## src/rtl/bcd_converter_seq.sv

```systemverilog
// Sequential binary-to-BCD converter (shift-and-add-3) feeding the seven-segment display path.
// One value is captured on start, converted over IN_WIDTH shift cycles, and the result is held until the next conversion.
module bcd_converter_seq #(
    parameter int IN_WIDTH = 32,
    parameter int DIGITS   = 4,
    parameter bit SIGNED   = 1'b0
) (
    input  logic                  clk,
    input  logic                  reset,
    input  logic                  start,
    input  logic [IN_WIDTH-1:0]   bin_in,
    output logic [4*DIGITS-1:0]   bcd,
    output logic                  neg,
    output logic                  ovf,
    output logic                  busy,
    output logic                  done
);

    localparam int BW    = 4 * DIGITS;
    localparam int CNT_W = $clog2(IN_WIDTH + 1);
    localparam int CMP_W = (IN_WIDTH > 64) ? IN_WIDTH : 64;

    localparam logic [1:0] ST_IDLE  = 2'd0;
    localparam logic [1:0] ST_SHIFT = 2'd1;
    localparam logic [1:0] ST_DONE  = 2'd2;

    // Largest value representable in DIGITS decimal digits, i.e. 10^DIGITS - 1.
    function automatic logic [CMP_W-1:0] max_bcd_value(input int digits);
        logic [CMP_W-1:0] acc;
        acc = {{(CMP_W-1){1'b0}}, 1'b1};
        for (int i = 0; i < digits; i++) begin
            acc = acc * {{(CMP_W-4){1'b0}}, 4'd10};
        end
        return acc - {{(CMP_W-1){1'b0}}, 1'b1};
    endfunction

    localparam logic [CMP_W-1:0] MAX_VAL    = max_bcd_value(DIGITS);
    localparam logic [CNT_W-1:0] LAST_SHIFT = CNT_W'(IN_WIDTH - 1);
    localparam logic [CNT_W-1:0] CNT_ONE    = {{(CNT_W-1){1'b0}}, 1'b1};
    localparam logic [BW-1:0]    ALL_NINES  = {DIGITS{4'd9}};

    logic [1:0]          state_r;
    logic [CNT_W-1:0]    cnt_r;
    logic [BW-1:0]       bcd_work_r;
    logic [IN_WIDTH-1:0] bin_work_r;
    logic                neg_work_r;
    logic                ovf_work_r;
    logic [BW-1:0]       bcd_r;
    logic                neg_r;
    logic                ovf_r;
    logic                busy_r;
    logic                done_r;

    logic [IN_WIDTH-1:0] mag_s;
    logic                neg_in_s;
    logic                ovf_in_s;
    logic [BW-1:0]       adj_s;
    logic [BW-1:0]       shift_bcd_s;
    logic [IN_WIDTH-1:0] shift_bin_s;

    // Magnitude, sign and overflow of the value presented for capture.
    always_comb begin
        mag_s    = bin_in;
        neg_in_s = 1'b0;
        if (SIGNED && bin_in[IN_WIDTH-1]) begin
            mag_s    = ~bin_in + {{(IN_WIDTH-1){1'b0}}, 1'b1};
            neg_in_s = 1'b1;
        end else begin
            mag_s    = bin_in;
            neg_in_s = 1'b0;
        end
        ovf_in_s = (CMP_W'(mag_s) > MAX_VAL);
    end

    // One double-dabble step: add 3 to every nibble >= 5, then shift the pair left.
    always_comb begin
        adj_s = bcd_work_r;
        for (int d = 0; d < DIGITS; d++) begin
            if (bcd_work_r[4*d +: 4] >= 4'd5) begin
                adj_s[4*d +: 4] = bcd_work_r[4*d +: 4] + 4'd3;
            end else begin
                adj_s[4*d +: 4] = bcd_work_r[4*d +: 4];
            end
        end
        shift_bcd_s = {adj_s[BW-2:0], bin_work_r[IN_WIDTH-1]};
        shift_bin_s = {bin_work_r[IN_WIDTH-2:0], 1'b0};
    end

    // Conversion FSM; the result is registered on the last shift so it is visible during DONE.
    always_ff @(posedge clk) begin
        if (reset) begin
            state_r    <= ST_IDLE;
            cnt_r      <= {CNT_W{1'b0}};
            bcd_work_r <= {BW{1'b0}};
            bin_work_r <= {IN_WIDTH{1'b0}};
            neg_work_r <= 1'b0;
            ovf_work_r <= 1'b0;
            bcd_r      <= {BW{1'b0}};
            neg_r      <= 1'b0;
            ovf_r      <= 1'b0;
            busy_r     <= 1'b0;
            done_r     <= 1'b0;
        end else begin
            case (state_r)
                ST_IDLE: begin
                    done_r <= 1'b0;
                    if (start) begin
                        bin_work_r <= mag_s;
                        bcd_work_r <= {BW{1'b0}};
                        neg_work_r <= neg_in_s;
                        ovf_work_r <= ovf_in_s;
                        cnt_r      <= {CNT_W{1'b0}};
                        busy_r     <= 1'b1;
                        state_r    <= ST_SHIFT;
                    end else begin
                        busy_r     <= 1'b0;
                    end
                end
                ST_SHIFT: begin
                    bcd_work_r <= shift_bcd_s;
                    bin_work_r <= shift_bin_s;
                    if (cnt_r == LAST_SHIFT) begin
                        // Overflowed conversions still shift for uniform latency, but the result is saturated.
                        bcd_r   <= ovf_work_r ? ALL_NINES : shift_bcd_s;
                        neg_r   <= neg_work_r;
                        ovf_r   <= ovf_work_r;
                        done_r  <= 1'b1;
                        cnt_r   <= {CNT_W{1'b0}};
                        state_r <= ST_DONE;
                    end else begin
                        cnt_r   <= cnt_r + CNT_ONE;
                    end
                end
                ST_DONE: begin
                    done_r  <= 1'b0;
                    busy_r  <= 1'b0;
                    state_r <= ST_IDLE;
                end
                default: begin
                    done_r  <= 1'b0;
                    busy_r  <= 1'b0;
                    cnt_r   <= {CNT_W{1'b0}};
                    state_r <= ST_IDLE;
                end
            endcase
        end
    end

    assign bcd  = bcd_r;
    assign neg  = neg_r;
    assign ovf  = ovf_r;
    assign busy = busy_r;
    assign done = done_r;

endmodule
```

## config.mk

```make
export PLATFORM = ihp-sg13g2
export DESIGN_NAME = bcd_converter_seq
export DESIGN_NICKNAME = d
export VERILOG_FILES = /design/src/rtl/bcd_converter_seq.sv
export SDC_FILE = /design/constraint.sdc
export NUM_CORES = 1
export LEC_CHECK = 0
export ABC_AREA = 1
export BUFFER_PORTS_ARGS = -buffer_cell sg13g2_buf_2
export CAP_MARGIN = 20
export CORE_ASPECT_RATIO = 0.75
export CORE_UTILIZATION = 25
export DETAILED_ROUTE_END_ITERATION = 10
export PLACE_DENSITY_LB_ADDON = 0.25
export SLEW_MARGIN = 20
export SYNTH_ARGS = -nofsm -noshare
export SYNTH_HDL_FRONTEND = slang
export SYNTH_SLANG_ARGS = --single-unit
```

## constraint.sdc

```tcl
create_clock -name clk -period 1.1 [get_ports clk]
set_input_delay 0.055 -clock clk [delete_from_list [all_inputs] [get_ports clk]]
set_output_delay 0.055 -clock clk [all_outputs]
set_load 0.005 [all_outputs]
```

==> results.cfg, run 1 <==
[worst_hold_path]
min_delay_path_depth = 3
hp-start = bin_in[13]
hold_class = primary input to flop
min_to = bin_work_r[13]

[timing]
fin_worst_skew_ns = 0.009673
slew_headroom_pct = 92.05
max_freq_mhz = 978.1
worst_slew_pin_slew_ns = 0.1993
slew_violations = 0
drv_fanout = 1
finalSetupViolCount = 0
rsz0062_at_grt = true
fin_crit_sh_pct = 92.95
min_period_ns = 1.022
hold_violations = 0
worst_hold_slack_ns = 0.0009402

[power_and_ir_drop]
clock_power_share_pct = 42.1
ir_worst_vdd_mv = 7.152
power_switching_w = 0.001312
intPower_w = 0.006431
switching_share_pct = 16.94
p_comb_share_pct = 6.8
p_leak_nw = 1112
p_seq_share_pct = 51.1
p_per_area_mw_per_mm2 = 828.7

[cts]
clk_pin_slew_worst_paths_ns = 0.03
clock_sinks = 76
ctsLongestPathBuffers = 2
clk_latency_ns = 0.30
cts_buffers = 17
root_buffer = buf_8
cts_tree = built
h-tree-depth = 4

[place]
place_area_mm2 = 0.008012
port_buffers = 53
gp_congestion = 0.4636
hpwlAfterDp_um = 10700

[critical_path]
crit_buf_inv = 4
crit_family = buffers and inverters
crit_slowest_cell = dfrbpq_1
ff2ff_path_depth = 7
reg2reg_slack_ns = 0.08
r2r-end = bin_work_r[25]
cp.required_ns = 1.28
reg2reg_from = state_r[0]
max_stage_delay_ns = 0.19
cp_cell_sequence = inv_1 -> nor2_2 -> inv_4 -> buf_2 -> buf_2 -> a21oi_1 -> a21oi_1
crit_start = state_r[0]
worst-setup-path-type = flop to flop
endpoint_kind = flop
crit_path_max_fanout = 7
worst_setup_path_start_kind = flop
arrival_ns = 1.21

[run]
drv_cap = 0

[detailed_routing]
wl_um = 14010
wl_per_cell_um = 21.52
ant_nets = 0
drt_iter0_drc = 120
viasPerCell = 5.200
route.vias.total = 3385
drtPass1Iterations = 4
drc = 0

[floorplanning]
core_area_mm2 = 0.02638
ios = 55
initial_core_util_pct = 25.46
fp.dieW_um = 224.3
row_count = 37
die_h_um = 177.0
tap_cells = 0
dieArea_mm2 = 0.03969

[synth]
synth_most_common_cell = nand2_1
yosysSeqAreaShare_pct = 55.43
ys.flop_type = dfrbpq_1
synthTopCellsByArea = dfrbpq_1, a21oi_1, o21ai_1
yosysWarnings = 1
postSynthCellCount = 440
synth-seq-cells = 76
synth_top_cell_by_area = dfrbpq_1
yosysTopAreaCellShare_pct = 55.43
ys_types = 28
avgSynthCellArea_um2 = 15.27
syn_area_mm2 = 0.006717
synth_common_cells = nand2_1, dfrbpq_1, a21oi_1, o21ai_1, nor2_1

[global_routing]
antenna_found_initial = 0
grt_pass1_wl_um = 21870
grt_usage_pct = 4.859
grt-ovfl-total = 0
grt_pass1_vias = 3549
grt_max_degree = 17

[final_layout]
insertedDiodeCount = 0
nets = 673
ff_latch_area_mm2 = 0.003729
finalCoreUtilization_pct = 35.42
drive_gt1_share_pct = 18.59
multi_input_comb_area_mm2 = 0.002683
syn_to_final_growth_pct = 39.11
final_area_mm2 = 0.009344
nFillCells = 1726

[run_status]
status = finished with violations
violations = fanout limit
-- power groups by stage --
stage	sequential (W)	combinational (W)	clock [W]
2_1_floorplan	0.00397	0.000263	0
3_3_place_gp	0.00398	0.000442	0
3_5_place_dp	0.00399	0.000445	0
4_1_cts	0.00395	0.000489	0.00333
5_1_grt	0.00396	0.000598	0.00346
6_report	0.00395	0.000529	0.00326
-- registers in the layout, indices dropped and copies added, names as in the netlist, 2 cells and up --
register,count
cnt_r,6
bcd,16
bin_work_r,32
bcd_work_r,16
state_r,2
-- worst reg2reg max path, delay by kind of cell (launching register included) --
family	cells	stage delay, ns
AO/OA/AOI/OAI	2	0.20
buffers and inverters	4	0.37
flip-flops	1	0.19
AND/OR/NAND/NOR	1	0.14
-- routing by layer --
metal	vias up	global-route usage (%)	wire [µm]
Metal1	1864	-	-
Metal2	1485	11.34	7242
Metal3	36	8.409	6597
Metal4	0	0	168
Metal5	-	0	0
-- cell usage in the layout (no fill, tap or decap), drive strengths merged --
| cell type | synthesis | layout |
|---|---|---|
| a21o | 2 | 2 |
| a21oi | 67 | 67 |
| a221oi | 2 | 2 |
| a22oi | 5 | 5 |
| and2 | 1 | 1 |
| and3 | 1 | 1 |
| buf | 21 | 135 |
| dfrbpq | 76 | 76 |
| dlygate4sd3 | 0 | 18 |
| inv | 34 | 38 |
| nand2 | 78 | 78 |
| nand2b | 3 | 3 |
| nand3 | 4 | 4 |
| nand4 | 1 | 1 |
| nor2 | 56 | 56 |
| nor2b | 2 | 2 |
| nor3 | 14 | 14 |
| nor4 | 3 | 3 |
| o21ai | 63 | 63 |
| or2 | 1 | 1 |
| tiehi | 1 | 76 |
| tielo | 1 | 1 |
| xnor2 | 4 | 4 |
-- how the worst max path moves through the flow --
stage / endpoint / slack (ns) / cells past startpoint
finish: bin_work_r[25] / 0.08 / 7
global route: bcd[2] / -0.02 / 8
CTS: bin_work_r[5] / 0.003 / 7
detailed placement: bin_work_r[6] / -0.05 / 7
global placement: bin_work_r[7] / -0.02 / 7
floorplan: bcd[0] / -0.0005 / 7
-- logic make-up (layout without fill, tap and decap cells) --
| group | Yosys count | in the layout | share of synthesized area, % |
|---|---|---|---|
| buf+inv | 55 | 191 | 5.133 |
| xor+xnor | 4 | 4 | 0.8644 |
| simple gates | 164 | 164 | 19.18 |
| compound gates | 139 | 139 | 19.18 |
| flops | 76 | 76 | 55.43 |
| other cells | 2 | 77 | 0.2161 |
-- timing repair --
action / CTS / global route
setup buffers: 0 / 5
pin swaps: 0 / 2
endpoints found under the hold margin: 17 / 1
gates resized for setup: 3 / 38
hold buffers: 17 / 1
endpoints found under the setup margin: 24 / 64
-- per-stage QoR --
stage	setup TNS [ns]	power [W]	instances	worst slack, ns
2_1_floorplan	-0.003395	0.004235	515	-0.0004851
3_3_place_gp	-0.05094	0.004427	596	-0.01684
3_5_place_dp	-0.4325	0.004431	596	-0.04811
4_1_cts	0	0.007768	645	0.002971
5_1_grt	-0.05303	0.008017	651	-0.01766
6_report	0	0.007744	651	0.07760
-- layout make-up --
type	instances	area share, %
clock inverters	4	0.2330
tie cells	77	5.981
inverters	34	2.252
repair buffers	125	14.04
flip-flops and latches	76	39.90
multi-input cells	307	28.72
clock buffers	28	8.874
Power figures use the tool's default switching activity.
==> run 2, diff against run 1 <==
GPL_TIMING_DRIVEN = 0   (was not set)
==> run 2 against run 1 <==
The flow still finishes with violations (fanout limit). Die area stayed put. Flip-flop and latch count stayed put. Design area increased by 4.9%. Power decreased by 0.19%. Global-route usage is 0.53 points higher.
==> results.cfg, run 2 (synthesis results as in run 1) <==
[power_and_ir_drop]
ir_worst_vdd_mv = 13.30
p_per_area_mw_per_mm2 = 788.3
p_leak_nw = 1094
total_power_w = 0.007729

[final_layout]
syn_to_final_growth_pct = 45.98
largest_reg_flops = 32
final_common_cell = tiehi
ff_latch_area_mm2 = 0.003729
nFillCells = 1702
insertedDiodeCount = 0
drive_gt1_share_pct = 23.11
multi_input_comb_area_mm2 = 0.002783
largest-register = bin_work_r
nets = 695
mostFrequentLayoutCells = tiehi, dfrbpq_1, nand2_1
finalCoreUtilization_pct = 37.16
final_area_mm2 = 0.009805

[place]
hpwlAfterDp_um = 11510
gp_congestion = 0.4661
place_area_mm2 = 0.007904
port_buffers = 53
pre_cts_ws_ns = -0.4630

[critical_path]
endpoint_kind = flop
worst-setup-path-type = flop to flop
crit_path_max_fanout = 4
max_stage_delay_ns = 0.19
cp.required_ns = 1.27
crit_slowest_cell = dfrbpq_2
cp_cell_sequence = nand2_2 -> nor3_2 -> nand3_1 -> buf_4 -> nor2_2 -> buf_8 -> buf_1 -> nor2_1 -> nor3_1
arrival_ns = 1.23
worst_setup_path_start_kind = flop

[timing]
fin_crit_sh_pct = 96.40
setup_slack_ns = 0.03957
rsz0062_at_grt = true
slew_headroom_pct = 90.27
worst_slew_pin_slew_ns = 0.2439
max_freq_mhz = 943.0
finalSetupViolCount = 0
hold_violations = 0
min_period_ns = 1.060
slew_violations = 0
worst_hold_slack_ns = 0.007032
fin_worst_skew_ns = 0.007757
drv_fanout = 1

[floorplanning]
initial_core_util_pct = 25.46
tap_cells = 0
core_area_mm2 = 0.02638
row_count = 37
die_h_um = 177.0
ios = 55
fp.dieW_um = 224.3
dieArea_mm2 = 0.03969

[global_routing]
grt_pass1_vias = 3691
grt_max_degree = 17
grt_pass1_wl_um = 24130
grt-ovfl-total = 0
antenna_found_initial = 0
grt_usage_pct = 5.393

[detailed_routing]
wl_metal4_um = 467
drt_iter0_drc = 142
routed.top_layer = Metal4
drc = 0
route.vias.total = 3570
metal3_length_um = 6970
wl_per_cell_um = 23.56
ant_nets = 0
wl_um = 15600
wl_metal2_um = 8160
viasPerCell = 5.393
drtPass1Iterations = 4

[run]
drv_cap = 0

[cts]
cts_buffers = 17
root_buffer = buf_8
clk_latency_ns = 0.30
clk_pin_slew_worst_paths_ns = 0.03
h-tree-depth = 4
cts_tree = built
ctsLongestPathBuffers = 2
clock_sinks = 76

[run_status]
violations = fanout limit
status = finished with violations

[worst_hold_path]
hold_class = primary input to flop
## run 2: critical path, delay by kind of cell, from the launching register on
| kind | cells | cell delay (ns) |
|---|---|---|
| DFF | 1 | 0.19 |
| and+or+nand+nor | 6 | 0.46 |
| buffers and inverters | 3 | 0.28 |
## run 2: cell type report
type	count	area share (%)
repair buffers	126	15.64
tie cells	77	5.699
multi-input cells	307	28.39
clock inverters	4	0.2221
flip-flops and latches	76	38.03
plain buffers	21	2.184
clock buffers	17	7.642
inverters	34	2.202
## run 2: layer usage
layer   vias to the layer above  track usage [%]
Metal1                     1903                -
Metal2                     1583            13.25
Metal3                       84            8.768
Metal4                        0          0.09020
Metal5                        -                0
## run 2: worst paths after layout
check | from | endpoint | slack (ns) | depth (start not counted)
worst max-delay path | cnt_r[1] | ovf | 0.04 | 9
worst min-delay path | bin_in[27] | bin_work_r[27] | 0.007 | 3
worst min register to register | bin_work_r[13] | bin_work_r[14] | 0.29 | 2
worst max register to register | cnt_r[1] | ovf | 0.04 | 9
## run 2: power by group
group	total (W)	switching (W)	internal [W]
clock network	0.00311	0.000923	0.00218
logic	0.000663	0.000351	0.000313
registers	0.00396	0.0000469	0.00391
## run 2: per-stage QoR
step / std cells / TNS (ns)
5_1_grt: 662 / -0.4590
6_report: 662 / 0
4_1_cts: 648 / -0.02009
2_1_floorplan: 515 / -0.003395
3_5_place_dp: 590 / -14.43
3_3_place_gp: 568 / -11.38
## run 2: what timing repair did
action / CTS / global route
hold buffers: 26 / 1
setup buffers: 11 / 13
resized for setup: 50 / 59
hold endpoints to repair: 26 / 1
endpoints found under the setup margin: 68 / 55
pin swaps: 7 / 13
